This run uses the IHP SG13G2 PDK with a modified .lib file. The gates' delay, capacitance and power values were changed, so the results differ from those of the original IHP SG13G2. The other PDK files (.lef, .gds, wire RC) are unchanged.

--- config.mk ---
export PLATFORM = ihp-sg13g2
export DESIGN_NAME = capture_mem_ctrl
export DESIGN_NICKNAME = d
export VERILOG_FILES = /design/src/rtl/capture_mem_ctrl_pkg.sv /design/src/rtl/capture_mem_ctrl_circ_addr_counter.sv /design/src/rtl/capture_mem_ctrl.sv
export SDC_FILE = /design/constraint.sdc
export NUM_CORES = 1
export LEC_CHECK = 0
export ABC_AREA = 1
export BUFFER_PORTS_ARGS = -buffer_cell sg13g2_buf_2
export CAP_MARGIN = 20
export CORE_MARGIN = 22
export CORE_UTILIZATION = 52
export DETAILED_ROUTE_END_ITERATION = 8
export LIB_FILES = /design/modified/sg13g2_stdcell_typ_1p20V_25C.lib
export PLACE_DENSITY_LB_ADDON = 0.3
export SLEW_MARGIN = 20
export SYNTH_ARGS = -nofsm -noshare
export SYNTH_HDL_FRONTEND = slang
export SYNTH_SLANG_ARGS = --single-unit
--- constraint.sdc ---
create_clock -name CLK -period 3.2 [get_ports CLK]
set_input_delay 0.48 -clock CLK [delete_from_list [all_inputs] [get_ports CLK]]
set_output_delay 0.48 -clock CLK [all_outputs]
set_load 0.02 [all_outputs]
--- src/rtl/capture_mem_ctrl_pkg.sv ---
// Shared definitions for the sample-capture SRAM controller: size defaults and FSM/status encoding.
// The State encoding below is decoded by the MCU status register, so its values are fixed.
package capture_mem_ctrl_pkg;

  localparam int ADDR_W_DEF = 18;
  localparam int DATA_W_DEF = 8;
  localparam int STATE_W    = 2;

  typedef enum logic [STATE_W-1:0] {
    ST_IDLE  = 2'd0,
    ST_WRITE = 2'd1,
    ST_DONE  = 2'd2,
    ST_READ  = 2'd3
  } state_t;

endpackage

--- src/rtl/capture_mem_ctrl_circ_addr_counter.sv ---
// Circular SRAM address pointer: synchronous clear > load > increment, wraps 2**ADDR_W-1 -> 0.
// One-cycle update latency; never stalls.
module circ_addr_counter #(
  parameter int ADDR_W = 18
) (
  input  logic              clk,
  input  logic              rst_n,
  input  logic              clr,
  input  logic              load,
  input  logic [ADDR_W-1:0] load_val,
  input  logic              inc,
  output logic [ADDR_W-1:0] cnt
);

  always_ff @(posedge clk) begin
    if (!rst_n || clr) begin
      cnt <= '0;
    end else if (load) begin
      cnt <= load_val;
    end else if (inc) begin
      cnt <= cnt + ADDR_W'(1);
    end
  end

endmodule

--- src/rtl/capture_mem_ctrl.sv ---
// Circular-buffer capture of two-channel ADC samples into SRAM, trigger latch, then MCU readback.
// One clock sample-to-strobe; no backpressure: every CLK_EN sample is written, pointer advances after the strobe.
module capture_mem_ctrl
  import capture_mem_ctrl_pkg::*;
#(
  parameter int ADDR_W = ADDR_W_DEF,
  parameter int DATA_W = DATA_W_DEF
) (
  input  logic                CLK,
  input  logic                RESET_n,
  input  logic                CLK_EN,
  input  logic                Start_Write,
  input  logic                Write_Ready,
  input  logic                sync_state,
  input  logic [DATA_W-1:0]   DATA_IN_A,
  input  logic [DATA_W-1:0]   DATA_IN_B,
  input  logic                Read_Start,
  input  logic                Read_Next,
  output logic [ADDR_W-1:0]   SRAM_ADDR,
  output logic [2*DATA_W-1:0] SRAM_DQ_OUT,
  output logic                SRAM_WE_n,
  output logic                SRAM_OE_n,
  output logic [ADDR_W-1:0]   Trig_Addr,
  output logic                Trig_Valid,
  output logic                Capture_Done,
  output logic [1:0]          State
);

  state_t              state_q, state_d;
  logic                we_n_q, oe_n_q;
  logic [2*DATA_W-1:0] dq_q;
  logic [ADDR_W-1:0]   trig_addr_q, last_addr_q;
  logic                trig_valid_q;
  logic [ADDR_W-1:0]   addr, wr_ptr;
  logic                wr_en, cnt_clr, cnt_load, cnt_inc, trig_set, last_set;

  // The pointer only moves after a strobe, so while one is in flight the next sample lands one slot ahead.
  assign wr_ptr = we_n_q ? addr : addr + ADDR_W'(1);

  circ_addr_counter #(.ADDR_W(ADDR_W)) u_addr (
    .clk      (CLK),
    .rst_n    (RESET_n),
    .clr      (cnt_clr),
    .load     (cnt_load),
    .load_val (last_addr_q + ADDR_W'(1)),
    .inc      (cnt_inc),
    .cnt      (addr)
  );

  always_ff @(posedge CLK) begin
    if (!RESET_n) state_q <= ST_IDLE;
    else          state_q <= state_d;
  end

  always_comb begin
    state_d  = state_q;
    wr_en    = 1'b0;
    cnt_clr  = 1'b0;
    cnt_load = 1'b0;
    cnt_inc  = !we_n_q;
    trig_set = 1'b0;
    last_set = 1'b0;
    case (state_q)
      ST_IDLE: begin
        if (Start_Write) begin
          state_d = ST_WRITE;
          cnt_clr = 1'b1;
        end
      end
      ST_WRITE: begin
        if (!Start_Write) begin
          state_d = ST_IDLE;
        end else begin
          trig_set = sync_state && !trig_valid_q;
          if (Write_Ready) begin
            state_d  = ST_DONE;
            last_set = 1'b1;
          end else begin
            wr_en = CLK_EN;
          end
        end
      end
      ST_DONE, ST_READ: begin
        if (!Start_Write) begin
          state_d = ST_IDLE;
        end else if (Read_Start) begin
          state_d  = ST_READ;
          cnt_load = 1'b1;
        end else if (state_q == ST_READ && Read_Next) begin
          cnt_inc = 1'b1;
        end
      end
      default: state_d = ST_IDLE;
    endcase
  end

  always_ff @(posedge CLK) begin
    if (!RESET_n) begin
      we_n_q       <= 1'b1;
      oe_n_q       <= 1'b1;
      dq_q         <= '0;
      trig_addr_q  <= '0;
      trig_valid_q <= 1'b0;
      last_addr_q  <= '0;
    end else begin
      we_n_q <= !wr_en;
      oe_n_q <= (state_d != ST_READ);
      if (wr_en) dq_q <= {DATA_IN_B, DATA_IN_A};
      if (cnt_clr) begin
        trig_valid_q <= 1'b0;
      end else if (trig_set) begin
        trig_valid_q <= 1'b1;
        trig_addr_q  <= wr_ptr;
      end
      if (last_set) last_addr_q <= wr_ptr - ADDR_W'(1);
    end
  end

  assign SRAM_ADDR    = addr;
  assign SRAM_DQ_OUT  = dq_q;
  assign SRAM_WE_n    = we_n_q;
  assign SRAM_OE_n    = oe_n_q;
  assign Trig_Addr    = trig_addr_q;
  assign Trig_Valid   = trig_valid_q;
  assign Capture_Done = (state_q == ST_DONE) || (state_q == ST_READ);
  assign State        = state_q;

endmodule

--- ihp-sg13g2_excerpts/config.mk ---
# Excerpt of ihp-sg13g2/config.mk
# A value set with ?= is a default, which the design's own settings replace.
export DONT_USE_CELLS += \
sg13g2_lgcp_1 \
sg13g2_sighold \
sg13g2_slgcp_1 \
sg13g2_dfrbp_2
export IO_PLACER_V ?= Metal2
export IO_PLACER_H ?= Metal3
export MIN_ROUTING_LAYER    ?= Metal2
export MAX_ROUTING_LAYER    ?= Metal5
--- ihp-sg13g2_excerpts/tech.lef ---
# Excerpt of ihp-sg13g2/lef/sg13g2_tech.lef
LAYER Metal2
  TYPE ROUTING ;
  DIRECTION VERTICAL ;
  PITCH 0.48 ;
  WIDTH 0.20 ;
END Metal2
LAYER Metal3
  TYPE ROUTING ;
  DIRECTION HORIZONTAL ;
  PITCH 0.42 ;
  WIDTH 0.20 ;
END Metal3
LAYER Metal4
  TYPE ROUTING ;
  DIRECTION VERTICAL ;
  PITCH 0.48 ;
  WIDTH 0.20 ;
END Metal4
LAYER Metal5
  TYPE ROUTING ;
  DIRECTION HORIZONTAL ;
  PITCH 0.42 ;
  WIDTH 0.20 ;
END Metal5
# Excerpt of ihp-sg13g2/lef/sg13g2_stdcell.lef
SITE CoreSite
  CLASS CORE ;
  SIZE 0.48 BY 3.78 ;
END CoreSite
--- ihp-sg13g2_excerpts/setRC.tcl ---
# Excerpt of ihp-sg13g2/setRC.tcl
# Resistance in kohm and capacitance in pF, per um of wire. Final timing uses extracted values instead.
set_layer_rc -layer Metal2 -resistance 2.53519E-03 -capacitance 1.69121E-04
set_layer_rc -layer Metal3 -resistance 1.54329E-03 -capacitance 1.82832E-04
set_layer_rc -layer Metal4 -resistance 6.31424E-04 -capacitance 1.66454E-04
set_layer_rc -layer Metal5 -resistance 6.84051E-04 -capacitance 8.57431E-05
set_wire_rc -signal -resistance 2.07259E-03 -capacitance 1.73072E-04
set_wire_rc -clock -resistance 2.48603E-03 -capacitance 1.44812E-04
--- ihp-sg13g2_excerpts/modified/cells.lib ---
/* modified .lib: these are not the original PDK's values */
/* Excerpt of the modified library that the flow read. It holds, for a selection of cell families,
   the type with the most instances after synthesis (run 1). Some cells of the worst setup path
   after synthesis (run 1) are included. Some of that path's arcs have their delay table, with only
   the index points near the path's slews and loads. Where several tables fit an arc's edges, the
   slowest sets its delay; tables that set no delay on this path are left out. Further tables are
   examples, with their first few index points only. Other cells, attributes and tables are omitted.
   */
/* /design/modified/sg13g2_stdcell_typ_1p20V_25C.lib (modified) */
library (sg13g2_stdcell_typ_1p20V_25C) {
  delay_model : table_lookup;
  capacitive_load_unit (1,pf);
  leakage_power_unit : "1pW";
  time_unit : "1ns";
  voltage_unit : "1V";
  input_threshold_pct_fall : 50;
  input_threshold_pct_rise : 50;
  nom_voltage : 1.2;
  output_threshold_pct_fall : 50;
  output_threshold_pct_rise : 50;
  slew_lower_threshold_pct_fall : 20;
  slew_lower_threshold_pct_rise : 20;
  slew_upper_threshold_pct_fall : 80;
  slew_upper_threshold_pct_rise : 80;
  power_lut_template (POWER_7x7ds1) {
    variable_1 : input_transition_time;
    variable_2 : total_output_net_capacitance;
  }
  lu_table_template (TIMING_DELAY_7x7ds1) {
    variable_1 : input_net_transition;
    variable_2 : total_output_net_capacitance;
  }
  power_lut_template (passive_POWER_7x1ds1) {
    variable_1 : input_transition_time;
  }
  cell (sg13g2_a21oi_1) {
    area : 9.072;
    cell_leakage_power : 202.624;
    pin (Y) {
      direction : "output";
      function : "!((A1*A2)+B1)";
      timing () {
        related_pin : "A1";
        timing_sense : negative_unate;
        timing_type : combinational;
        cell_rise (TIMING_DELAY_7x7ds1) {
          index_1 ("0.0186, 0.0966, 0.174");
          index_2 ("0.001, 0.0234, 0.039");
          values ( \
            "0.0905367, 0.344897, 0.51866", \
            "0.14021, 0.407543, 0.582125", \
            "0.167402, 0.460212, 0.637016" \
          );
        }
      }
    }
    pin (A1) {
      direction : "input";
      capacitance : 0.00421949;
      rise_capacitance : 0.00418029;
      fall_capacitance : 0.00425869;
    }
    pin (A2) {
      direction : "input";
      capacitance : 0.00426929;
      rise_capacitance : 0.00433415;
      fall_capacitance : 0.00420442;
    }
    pin (B1) {
      direction : "input";
      capacitance : 0.00402961;
      rise_capacitance : 0.00412832;
      fall_capacitance : 0.00393091;
    }
  }
  cell (sg13g2_buf_1) {
    area : 7.2576;
    cell_leakage_power : 156.65;
    pin (X) {
      direction : "output";
      function : "A";
    }
    pin (A) {
      direction : "input";
      capacitance : 0.00244446;
      rise_capacitance : 0.00247615;
      fall_capacitance : 0.00241277;
    }
  }
  cell (sg13g2_buf_8) {
    area : 23.5872;
    pin (X) {
      direction : "output";
      function : "A";
      timing () {
        related_pin : "A";
        timing_sense : positive_unate;
        timing_type : combinational;
        cell_rise (TIMING_DELAY_7x7ds1) {
          index_1 ("0.0966, 0.174");
          index_2 ("0.001, 0.1872");
          values ( \
            "0.140518, 0.251543", \
            "0.177414, 0.291384" \
          );
        }
      }
    }
    pin (A) {
      direction : "input";
      capacitance : 0.00925104;
      rise_capacitance : 0.00940556;
      fall_capacitance : 0.00909654;
    }
  }
  cell (sg13g2_dfrbpq_1) {
    area : 48.9888;
    cell_leakage_power : 500.306;
    pin (Q) {
      direction : "output";
      function : "IQ";
      timing () {
        related_pin : "CLK";
        timing_sense : non_unate;
        timing_type : rising_edge;
        cell_rise (TIMING_DELAY_7x7ds1) {
          index_1 ("0.0186, 0.0966");
          index_2 ("0.0234, 0.039, 0.0648");
          values ( \
            "0.23928, 0.286062, 0.363681", \
            "0.280478, 0.327385, 0.404618" \
          );
        }
      }
    }
    pin (CLK) {
      direction : "input";
      capacitance : 0.00293586;
      rise_capacitance : 0.00314751;
      fall_capacitance : 0.00268893;
      internal_power () {
        rise_power (passive_POWER_7x1ds1) {
          index_1 ("0.0186, 0.0966");
          values ( \
            "0.00751182, 0.00724914" \
          );
        }
      }
    }
    pin (D) {
      direction : "input";
      capacitance : 0.0015048;
      rise_capacitance : 0.0014941;
      fall_capacitance : 0.0015155;
    }
    pin (RESET_B) {
      direction : "input";
      capacitance : 0.00539186;
      rise_capacitance : 0.00540239;
      fall_capacitance : 0.00538308;
    }
    ff (IQ,IQN) {
      clear : "RESET_B'";
      clocked_on : "CLK";
      next_state : "D";
    }
  }
  cell (sg13g2_inv_1) {
    area : 5.4432;
    cell_leakage_power : 72.4537;
    pin (Y) {
      direction : "output";
      function : "!(A)";
      internal_power () {
        related_pin : "A";
        rise_power (POWER_7x7ds1) {
          index_1 ("0.0186, 0.0966");
          index_2 ("0.001, 0.0234");
          values ( \
            "0.000986941, 0.00126914", \
            "0.000986648, 0.00111205" \
          );
        }
      }
    }
    pin (A) {
      direction : "input";
      capacitance : 0.00301082;
      rise_capacitance : 0.00306516;
      fall_capacitance : 0.0029565;
    }
  }
  cell (sg13g2_inv_2) {
    area : 7.2576;
    pin (Y) {
      direction : "output";
      function : "!(A)";
      timing () {
        related_pin : "A";
        timing_sense : negative_unate;
        timing_type : combinational;
        cell_fall (TIMING_DELAY_7x7ds1) {
          index_1 ("0.0186, 0.0966, 0.174");
          index_2 ("0.001, 0.0468");
          values ( \
            "0.031145, 0.129", \
            "0.0615926, 0.211048", \
            "0.077332, 0.272142" \
          );
        }
      }
    }
    pin (A) {
      direction : "input";
      capacitance : 0.00595862;
      rise_capacitance : 0.00606522;
      fall_capacitance : 0.00585202;
    }
  }
  cell (sg13g2_mux2_1) {
    area : 18.144;
    cell_leakage_power : 241.412;
    pin (X) {
      direction : "output";
      function : "(!S*A0)+(S*A1)";
      timing () {
        related_pin : "A0";
        timing_sense : positive_unate;
        timing_type : combinational;
        cell_rise (TIMING_DELAY_7x7ds1) {
          index_1 ("0.0186, 0.0966");
          index_2 ("0.001, 0.0234, 0.039");
          values ( \
            "0.0894269, 0.169364, 0.21961", \
            "0.129626, 0.209939, 0.260294" \
          );
        }
      }
    }
    pin (A0) {
      direction : "input";
      capacitance : 0.00278055;
      rise_capacitance : 0.00282301;
      fall_capacitance : 0.00273808;
    }
    pin (A1) {
      direction : "input";
      capacitance : 0.00288461;
      rise_capacitance : 0.0029269;
      fall_capacitance : 0.00284232;
    }
    pin (S) {
      direction : "input";
      capacitance : 0.00505031;
      rise_capacitance : 0.00509659;
      fall_capacitance : 0.00500403;
    }
  }
  cell (sg13g2_nand2_1) {
    area : 7.2576;
    cell_leakage_power : 99.9321;
    pin (Y) {
      direction : "output";
      function : "!(A*B)";
    }
    pin (A) {
      direction : "input";
      capacitance : 0.00386715;
      rise_capacitance : 0.00392304;
      fall_capacitance : 0.00381125;
    }
    pin (B) {
      direction : "input";
      capacitance : 0.00399068;
      rise_capacitance : 0.00414868;
      fall_capacitance : 0.00383267;
    }
  }
  cell (sg13g2_nand2_2) {
    area : 10.8864;
    pin (Y) {
      direction : "output";
      function : "!(A*B)";
      timing () {
        related_pin : "B";
        timing_sense : negative_unate;
        timing_type : combinational;
        cell_fall (TIMING_DELAY_7x7ds1) {
          index_1 ("0.174, 0.3294, 0.6408");
          index_2 ("0.001, 0.0468");
          values ( \
            "0.094066, 0.268265", \
            "0.116292, 0.337156", \
            "0.145168, 0.444858" \
          );
        }
      }
    }
    pin (A) {
      direction : "input";
      capacitance : 0.00749277;
      rise_capacitance : 0.00761685;
      fall_capacitance : 0.0073687;
    }
    pin (B) {
      direction : "input";
      capacitance : 0.00765559;
      rise_capacitance : 0.0079761;
      fall_capacitance : 0.00733509;
    }
  }
  cell (sg13g2_nor2_1) {
    area : 7.2576;
    cell_leakage_power : 148.433;
    pin (Y) {
      direction : "output";
      function : "!(A+B)";
    }
    pin (A) {
      direction : "input";
      capacitance : 0.00316231;
      rise_capacitance : 0.00313267;
      fall_capacitance : 0.00319195;
    }
    pin (B) {
      direction : "input";
      capacitance : 0.00303582;
      rise_capacitance : 0.00311248;
      fall_capacitance : 0.00295915;
    }
  }
  cell (sg13g2_nor2b_2) {
    area : 12.7008;
    pin (Y) {
      direction : "output";
      function : "!(A+!B_N)";
      timing () {
        related_pin : "A";
        timing_sense : negative_unate;
        timing_type : combinational;
        cell_rise (TIMING_DELAY_7x7ds1) {
          index_1 ("0.0186, 0.0966, 0.174, 0.3294");
          index_2 ("0.001, 0.0468");
          values ( \
            "0.05745, 0.312137", \
            "0.0959409, 0.378194", \
            "0.115385, 0.440987", \
            "0.142403, 0.549152" \
          );
        }
      }
    }
    pin (A) {
      direction : "input";
      capacitance : 0.00589852;
      rise_capacitance : 0.0060611;
      fall_capacitance : 0.00573594;
    }
    pin (B_N) {
      direction : "input";
      capacitance : 0.00278769;
      rise_capacitance : 0.00283402;
      fall_capacitance : 0.00274136;
    }
  }
  cell (sg13g2_o21ai_1) {
    area : 9.072;
    cell_leakage_power : 249.481;
    pin (Y) {
      direction : "output";
      function : "!((A1+A2)*B1)";
      timing () {
        related_pin : "B1";
        timing_sense : negative_unate;
        timing_type : combinational;
        when : "(!A1 * A2)";
        cell_rise (TIMING_DELAY_7x7ds1) {
          index_1 ("0.0186, 0.0966");
          index_2 ("0.001, 0.0234");
          values ( \
            "0.0285703, 0.113211", \
            "0.0544913, 0.160509" \
          );
        }
      }
      internal_power () {
        related_pin : "B1";
        rise_power (POWER_7x7ds1) {
          index_1 ("0.0186, 0.0966");
          index_2 ("0.001, 0.0234");
          values ( \
            "0.00136365, 0.00177718", \
            "0.00124016, 0.00158713" \
          );
        }
      }
    }
    pin (A1) {
      direction : "input";
      capacitance : 0.00468645;
      rise_capacitance : 0.00481521;
      fall_capacitance : 0.0045577;
    }
    pin (A2) {
      direction : "input";
      capacitance : 0.00464343;
      rise_capacitance : 0.00490328;
      fall_capacitance : 0.00438359;
    }
    pin (B1) {
      direction : "input";
      capacitance : 0.00446139;
      rise_capacitance : 0.00458647;
      fall_capacitance : 0.0043363;
    }
  }
  cell (sg13g2_tiehi) {
    area : 7.2576;
    cell_leakage_power : 103.358;
    pin (L_HI) {
      direction : "output";
      function : "1";
    }
  }
  cell (sg13g2_xnor2_1) {
    area : 14.5152;
    cell_leakage_power : 223.982;
    pin (Y) {
      direction : "output";
      function : "!(A^B)";
      timing () {
        related_pin : "B";
        timing_sense : non_unate;
        timing_type : combinational;
        cell_rise (TIMING_DELAY_7x7ds1) {
          index_1 ("0.0966, 0.174, 0.3294");
          index_2 ("0.001, 0.0234, 0.039");
          values ( \
            "0.0844918, 0.24217, 0.34332", \
            "0.10437, 0.280557, 0.382792", \
            "0.131273, 0.347758, 0.459431" \
          );
        }
      }
    }
    pin (A) {
      direction : "input";
      capacitance : 0.00680237;
      rise_capacitance : 0.00684253;
      fall_capacitance : 0.00676221;
    }
    pin (B) {
      direction : "input";
      capacitance : 0.00615686;
      rise_capacitance : 0.00618263;
      fall_capacitance : 0.00613108;
    }
  }
}
The following results are with the modified .lib, not the original.
-- Use of the excerpt's cells after synthesis (run 1)
- cells by type (cell ; number ; area (µm²)):
    inv_1 ; 126 ; 685.8
    o21ai_1 ; 109 ; 988.8
    dfrbpq_1 ; 75 ; 3674.2
    nand2_1 ; 65 ; 471.7
    a21oi_1 ; 38 ; 344.7
    buf_1 ; 25 ; 181.4
    xnor2_1 ; 23 ; 333.8
    nand2_2 ; 11 ; 119.8
    nor2_1 ; 9 ; 65.3
    buf_8 ; 8 ; 188.7
    nor2b_2 ; 3 ; 38.1
    inv_2 ; 2 ; 14.5
    mux2_1 ; 1 ; 18.1
    tiehi ; 1 ; 7.3
    other types (11) ; 87 ; 990.7
    all cells ; 583 ; 8123.1

-- Worst setup path after synthesis (run 1), arc by arc
No wires, ideal clock.
- path type: reg-to-reg
- launch clock arrival: 0.0000 ns
- arc by arc (cell ; pins ; edge in and out ; slew at the input (ns) ; load (pF) ; cell delay (ns) ; output arrival (ns)):
    dfrbpq_1 ; CLK->Q ; rise->rise ; 0.0000 ; 0.0294 ; 0.2474 ; 0.2474
    buf_8 ; A->X ; rise->rise ; 0.1374 ; 0.0274 ; 0.1759 ; 0.4234
    nand3_1 ; B->Y ; rise->fall ; 0.0488 ; 0.0118 ; 0.1736 ; 0.5970
    nor2b_2 ; A->Y ; fall->rise ; 0.1695 ; 0.0140 ; 0.2059 ; 0.8029
    xnor2_1 ; B->Y ; rise->rise ; 0.1821 ; 0.0125 ; 0.1975 ; 1.0004
    nand2_2 ; A->Y ; rise->fall ; 0.1712 ; 0.0043 ; 0.0938 ; 1.0942
    o21ai_1 ; B1->Y ; fall->rise ; 0.0681 ; 0.0188 ; 0.1231 ; 1.2173
    nand2_2 ; B->Y ; rise->fall ; 0.2454 ; 0.0118 ; 0.1504 ; 1.3676
    nor2_2 ; B->Y ; fall->rise ; 0.0968 ; 0.0141 ; 0.1861 ; 1.5538
    nand3_1 ; A->Y ; rise->fall ; 0.1616 ; 0.0118 ; 0.2153 ; 1.7691
    nor2_2 ; B->Y ; fall->rise ; 0.1843 ; 0.0141 ; 0.2292 ; 1.9983
    nand3_1 ; A->Y ; rise->fall ; 0.1919 ; 0.0119 ; 0.2276 ; 2.2259
    nor2b_2 ; A->Y ; fall->rise ; 0.1919 ; 0.0141 ; 0.2146 ; 2.4406
    nand3_1 ; A->Y ; rise->fall ; 0.1892 ; 0.0119 ; 0.2267 ; 2.6672
    nor2b_2 ; A->Y ; fall->rise ; 0.1913 ; 0.0140 ; 0.2135 ; 2.8807
    nand3_1 ; A->Y ; rise->fall ; 0.1881 ; 0.0061 ; 0.1684 ; 3.0491
    xnor2_1 ; B->Y ; fall->rise ; 0.1348 ; 0.0076 ; 0.1436 ; 3.1927
    nand2_2 ; A->Y ; rise->fall ; 0.1218 ; 0.0074 ; 0.0937 ; 3.2864
    nand2_2 ; A->Y ; fall->rise ; 0.0691 ; 0.0061 ; 0.0552 ; 3.3416
    inv_2 ; A->Y ; rise->fall ; 0.0498 ; 0.0015 ; 0.0447 ; 3.3863
- arrival: 3.3863 ns
- required time: 3.0706 ns
- setup slack: -0.3157 ns

The following results are with the modified .lib, not the original.
==> flow_summary.json, run 1 <==
{
  "clock_latency_ps": 560,
  "tightestPinTransition_ps": 637,
  "drc": 0,
  "path_delay_family": "simple AND/OR/NAND/NOR gates",
  "clock_skew_ps": 8.69,
  "grt_max_degree": 17,
  "cts.clk_slew.worst_paths_ps": 60,
  "worstSetupPathType": "flip-flop to flip-flop",
  "p_sw_uw": 390,
  "ys_seq_area_frac": 0.452,
  "gp_congestion": 0.536,
  "ys_warn_count": 1,
  "seqPwrFrac": 0.538,
  "slew_headroom": 0.746,
  "drv_fanout": 1,
  "cts_sinks": 75,
  "p_sw_frac": 0.237,
  "p_int_mw": 1.26,
  "fin_cells": 848,
  "grt_pass1_wl_um": 26100,
  "antenna_found_initial": 0,
  "fp.dieH_um": 169,
  "place_inst": 791,
  "r2r_cells": 15,
  "critPathMostFrequentCell": "nand4_1",
  "maxSlewViolCount": 0,
  "syn_avg_cell_area_um2": 13.9,
  "portBuffers": 81,
  "ys_types": 25,
  "hold_path.class": "input pin to flip-flop",
  "hpwlAfterDp_um": 13000,
  "tap_cells": 0,
  "setup_ws_ps": -80.5,
  "ys_seq_elements": 75,
  "ant_nets": 0,
  "cp-end-kind": "flip-flop",
  "combPwrFrac": 0.087,
  "max_freq_ghz": 0.305,
  "rsz0062_at_grt": "true",
  "first_global_vias": 4175,
  "syn-instance-count": 583,
  "cts_tree": "done",
  "final_layout_size_suffix_gt1_frac": 0.189,
  "areaGrowthSynthToFinish_pct": 28.4,
  "critPathMaxFanout": 6,
  "crit_required_ps": 3630,
  "leakagePower_nw": 563,
  "htreeDepth": 4,
  "die_x_um": 169,
  "yosys_most_used_dff": "dfrbpq_1",
  "hold_viol": 0,
  "initial_core_util": 0.538,
  "worst_path_max_delay_cell": "a21o_1",
  "antenna_cells": 0,
  "worstSetupStartpointType": "flip-flop",
  "final_area_um2": 10400,
  "cap_violations": 0,
  "total_power_mw": 1.65,
  "avgViaCountPerCell": 5.12,
  "finalCritPeriodShare": 1.03,
  "clockBufferDepth": 2,
  "boundaryPins": 82,
  "placementRows": 32,
  "whs_path_depth": 2,
  "vias": 4340,
  "dpl_cell_area_um2": 9650,
  "grt.total_usage": 0.0795,
  "violations": "fanout limit, setup timing",
  "outcome": "finished, violations left",
  "dr.pass1.iters": 4,
  "crit_path_cell_trace": "nand3_1 > nor2b_2 > nand4_1 > nor2_2 > nand4_1 > buf_4 > buf_2 > nor3_2 > nand4_1 > buf_1 > nor2_2 > xnor2_1 > o21ai_1 > a21o_1 > inv_1",
  "pwr-share-clk": 0.375,
  "nets": 859,
  "crit_arrival_ps": 3710,
  "first_iter_violations": 242,
  "peakVddDrop_mv": 3.74,
  "cts_buffers": 17,
  "wl_per_cell_um": 19.7,
  "cp_slowest_stage_delay_ps": 330,
  "wirelength_um": 16700,
  "path_buf_inv": 4,
  "dieArea_um2": 28600,
  "coreArea_um2": 15100,
  "hold_ws_ps": 158,
  "powerDensity_nw_per_um2": 158,
  "syn_area_um2": 8120,
  "root_buffer": "buf_4",
  "cp.depth": 15,
  "min_period_ps": 3280,
  "finalSetupViolations": 7,
  "grt_overflow": 0
}
[worst reg2reg max path, stage delays in order, from the launching register on]
cell      delay, ps
dfrbpq_2        250
nand3_1         170
nor2b_2         190
nand4_1         270
nor2_2          210
nand4_1         190
buf_4           200
buf_2           130
nor3_2          130
nand4_1         250
buf_1           190
nor2_2          140
xnor2_1         160
o21ai_1         260
a21o_1          330
inv_1            80
[stage by stage]
| step | setup slack [ps] | TNS [ps] | utilization |
|---|---|---|---|
| CTS | -66.6 | -172 | 0.677 |
| floorplan | -304 | -681 | - |
| finish | -80.5 | -372 | 0.691 |
| detailed placement | -163 | -573 | 0.639 |
| global placement | -39.1 | -39.1 | 0.639 |
| global route | -440 | -3850 | 0.691 |
[cells in the final DEF (no fill, tap or decap), types with 3 or more instances in the layout]
| cell type | n |
|---|---|
| nand2_2 | 18 |
| nand4_1 | 3 |
| inv_2 | 7 |
| buf_8 | 16 |
| buf_1 | 114 |
| a21o_1 | 27 |
| a21oi_2 | 4 |
| nand3_1 | 19 |
| tiehi | 75 |
| nand2b_1 | 9 |
| a21oi_1 | 34 |
| buf_2 | 89 |
| xnor2_1 | 23 |
| o21ai_1 | 109 |
| dfrbpq_1 | 72 |
| dfrbpq_2 | 3 |
| nand2_1 | 58 |
| nor2b_2 | 4 |
| nor2b_1 | 3 |
| xor2_1 | 12 |
| nor2_2 | 15 |
| inv_1 | 126 |
[routing by layer]
metal,vias up,routed length [um],global-route usage
Metal4,0,638,0.000952
Metal2,1861,8870,0.208
Metal3,153,7220,0.120
Metal5,-,0,0
Metal1,2326,-,-
[kinds of logic (layout without fill, tap and decap cells)]
kind of cell    Yosys count  count (layout)  synth area share
compound gates          175             175             0.208
xor+xnor                 35              35            0.0625
buf+inv                 164             355             0.137
flops                    75              75             0.452
mux                       1               1           0.00223
other cells               1              75          0.000893
simple gates            132             132             0.137
[final timing paths]
check,startpoint,endpoint,slack (ps)
worst max-delay path,u_addr.cnt[1],Trig_Addr[17],-80
worst min-delay path,CLK_EN,SRAM_WE_n,160
worst max register to register,u_addr.cnt[1],Trig_Addr[17],-80
worst min register to register,SRAM_DQ_OUT[11],SRAM_DQ_OUT[11],420
[area by class of cell]
cell class	instances	area (um^2)
multi-input cells	343	3410
flip-flops and latches	75	3680
clock inverters	5	27.2
fillers	749	4670
clock buffers	27	464
tie cells	75	544
repair buffers	194	1580
inverters	129	720
[sequential cells by signal (all words and copies together) (netlist names)]
register	flops
Trig_Addr	18
Trig_Valid	1
last_addr_q	18
u_addr.cnt	18
SRAM_WE_n	1
SRAM_OE_n	1
State	2
SRAM_DQ_OUT	16
[cell usage after synthesis, types with 9 or more instances]
library cell  count  area share
o21ai_1         109        0.12
dfrbpq_1         75        0.45
nand2_1          65       0.058
xor2_1           12       0.021
a21oi_1          38       0.042
buf_1            25       0.022
inv_1           126       0.084
nand2b_1          9       0.010
a21o_1           27       0.042
nand3_1          19       0.021
nor2_1            9      0.0080
xnor2_1          23       0.041
nand2_2          11       0.015
[what timing repair did]
| item | CTS | global route |
|---|---|---|
| endpoints found under the setup margin | 11 | 16 |
| pin swaps | 3 | 32 |
| setup buffers | 7 | 23 |
| hold endpoints to repair | 0 | 0 |
| resized for setup | 5 | 25 |
| hold buffers | 0 | 0 |
| gates cloned | 0 | 0 |
[power by group through the flow]
| stage | registers [mW] | clock network (mW) | logic (mW) |
|---|---|---|---|
| 2_1_floorplan | 0.907 | 0 | 0.0889 |
| 3_3_place_gp | 0.900 | 0 | 0.135 |
| 3_5_place_dp | 0.901 | 0 | 0.138 |
| 4_1_cts | 0.885 | 0.631 | 0.142 |
| 5_1_grt | 0.886 | 0.671 | 0.161 |
| 6_report | 0.885 | 0.618 | 0.143 |
(Power assumes the default switching activity.)
==> run 2, diff against run 1 <==
--- a/config.mk
+++ b/config.mk
@@ -12,7 +12,7 @@
 export CORE_UTILIZATION = 52
 export DETAILED_ROUTE_END_ITERATION = 8
 export LIB_FILES = /design/modified/sg13g2_stdcell_typ_1p20V_25C.lib
-export PLACE_DENSITY_LB_ADDON = 0.3
+export PLACE_DENSITY = 0.77
 export SLEW_MARGIN = 20
 export SYNTH_ARGS = -nofsm -noshare
 export SYNTH_HDL_FRONTEND = slang
The following results are with the modified .lib, not the original.
==> flow_summary.json, run 2 (synthesis results as in run 1) <==
{
  "critPathMaxFanout": 5,
  "fillers": 771,
  "clock_skew_ps": 9.83,
  "r2r_cells": 16,
  "grt.total_usage": 0.0775,
  "boundaryPins": 82,
  "worstSetupPathType": "flip-flop to flip-flop",
  "crit_arrival_ps": 3910,
  "route.metal4.wl_um": 808,
  "cts_tree": "done",
  "cts_sinks": 75,
  "setup_ws_ps": -272,
  "top_layer": "Metal5",
  "antenna_found_initial": 0,
  "final_layout_size_suffix_gt1_frac": 0.182,
  "setup-tns-final_ps": -1800,
  "hold_path.class": "input pin to flip-flop",
  "crit_path_cell_trace": "nand3_1 > nor2b_2 > nand4_1 > nor2_2 > nand4_1 > buf_2 > nor2_2 > nand3_1 > xnor2_1 > o21ai_1 > nor2b_2 > nand3_1 > xnor2_1 > nand2_2 > nand2_2 > inv_2",
  "hpwlAfterDp_um": 12800,
  "avgViaCountPerCell": 5.03,
  "grt_overflow": 0,
  "worstSetupStartpointType": "flip-flop",
  "maxSlewViolCount": 0,
  "postLayoutCoreUtil": 0.693,
  "clockBufferDepth": 2,
  "dr.pass1.iters": 4,
  "rsz0062_at_grt": "true",
  "wl_per_cell_um": 19.3,
  "crit_required_ps": 3630,
  "nets": 866,
  "gp_congestion": 0.538,
  "root_buffer": "buf_4",
  "leakagePower_nw": 552,
  "cts.clk_slew.worst_paths_ps": 60,
  "areaGrowthSynthToFinish_pct": 28.8,
  "dieArea_um2": 28600,
  "drv_fanout": 1,
  "ant_nets": 0,
  "layout_commonest_cell": "inv_1",
  "min_period_ps": 3470,
  "htreeDepth": 4,
  "grt_max_degree": 17,
  "tightestPinTransition_ps": 359,
  "portBuffers": 81,
  "cp_slowest_stage_delay_ps": 330,
  "grt_pass1_wl_um": 25500,
  "fp.dieH_um": 169,
  "placementRows": 32,
  "critPathMostFrequentCell": "nand3_1",
  "vias": 4298,
  "antenna_cells": 0,
  "drc": 0,
  "powerDensity_nw_per_um2": 158,
  "whs_path_depth": 2,
  "die_x_um": 169,
  "max_freq_ghz": 0.288,
  "final_cell_mix": "inv_1 (130), buf_1 (121), o21ai_1 (109)",
  "metal3WireLength_um": 7270,
  "outcome": "finished, violations left",
  "first_iter_violations": 271,
  "hold_viol": 0,
  "peakVddDrop_mv": 3.52,
  "cap_violations": 0,
  "first_global_vias": 4128,
  "cts_buffers": 17,
  "cts_hold_buf": 0,
  "initial_core_util": 0.538,
  "tap_cells": 0,
  "coreArea_um2": 15100,
  "finalSetupViolations": 12,
  "slew_headroom": 0.857,
  "finalCritPeriodShare": 1.09,
  "worst_path_max_delay_cell": "nor2b_2",
  "wirelength_um": 16500,
  "cp-end-kind": "flip-flop",
  "violations": "fanout limit, setup timing",
  "clock_latency_ps": 560,
  "wl_metal2_um": 8370
}
-- run 2: layout make-up --
| type | instances | area, um^2 | area share |
|---|---|---|---|
| clock buffer | 27 | 464 | 0.0444 |
| clock inverter | 5 | 27.2 | 0.00260 |
| multi-input combinational | 343 | 3410 | 0.326 |
| tie | 75 | 544 | 0.0520 |
| inverter | 129 | 713 | 0.0682 |
| timing repair buffer | 201 | 1620 | 0.155 |
| sequential | 75 | 3680 | 0.352 |
-- run 2: worst paths after layout --
kind | start | end | slack (ps)
worst min-delay path | CLK_EN | SRAM_WE_n | 150
worst max-delay path | u_addr.cnt[0] | last_addr_q[17] | -270
worst max register to register | u_addr.cnt[0] | last_addr_q[17] | -270
worst min register to register | SRAM_DQ_OUT[11] | SRAM_DQ_OUT[11] | 420
-- run 2: where the power goes --
part	internal (mW)	total, mW	switching [mW]
clock network	0.336	0.624	0.288
registers	0.874	0.885	0.0113
logic	0.0470	0.146	0.0992
-- run 2: per-stage QoR --
step | std cells | hold WS (ps) | setup WS [ps] | cell area, um^2 | power [mW]
6_report | 855 | 146 | -272 | 10500 | 1.66
5_1_grt | 855 | 93.3 | -541 | 10500 | 1.72
4_1_cts | 840 | 127 | -90.3 | 10300 | 1.66
3_5_place_dp | 797 | 407 | -142 | 9690 | 1.04
3_3_place_gp | 797 | 395 | -18.8 | 9690 | 1.04
2_1_floorplan | 657 | 430 | -304 | 8680 | 0.996
-- run 2: critical path: cells and delay by family, from the launching register on --
kind                   cells  cell delay, ps
AO/OA/AOI/OAI              1             160
buffers and inverters      2             290
AND/OR/NAND/NOR           11            2300
flip-flops                 1             250
XOR/XNOR                   2             360
-- run 2: routing by layer --
layer | vias to the layer above | global-route usage
Metal4 | 3 | 0.000159
Metal3 | 142 | 0.124
Metal2 | 1820 | 0.194
Metal1 | 2333 | -
Metal5 | - | 0
-- run 2: what timing repair did --
item / CTS / global route
gates resized for setup: 7 / 22
endpoints found under the setup margin: 8 / 14
setup buffers: 11 / 23
pin swaps: 5 / 20
gates cloned: 0 / 0
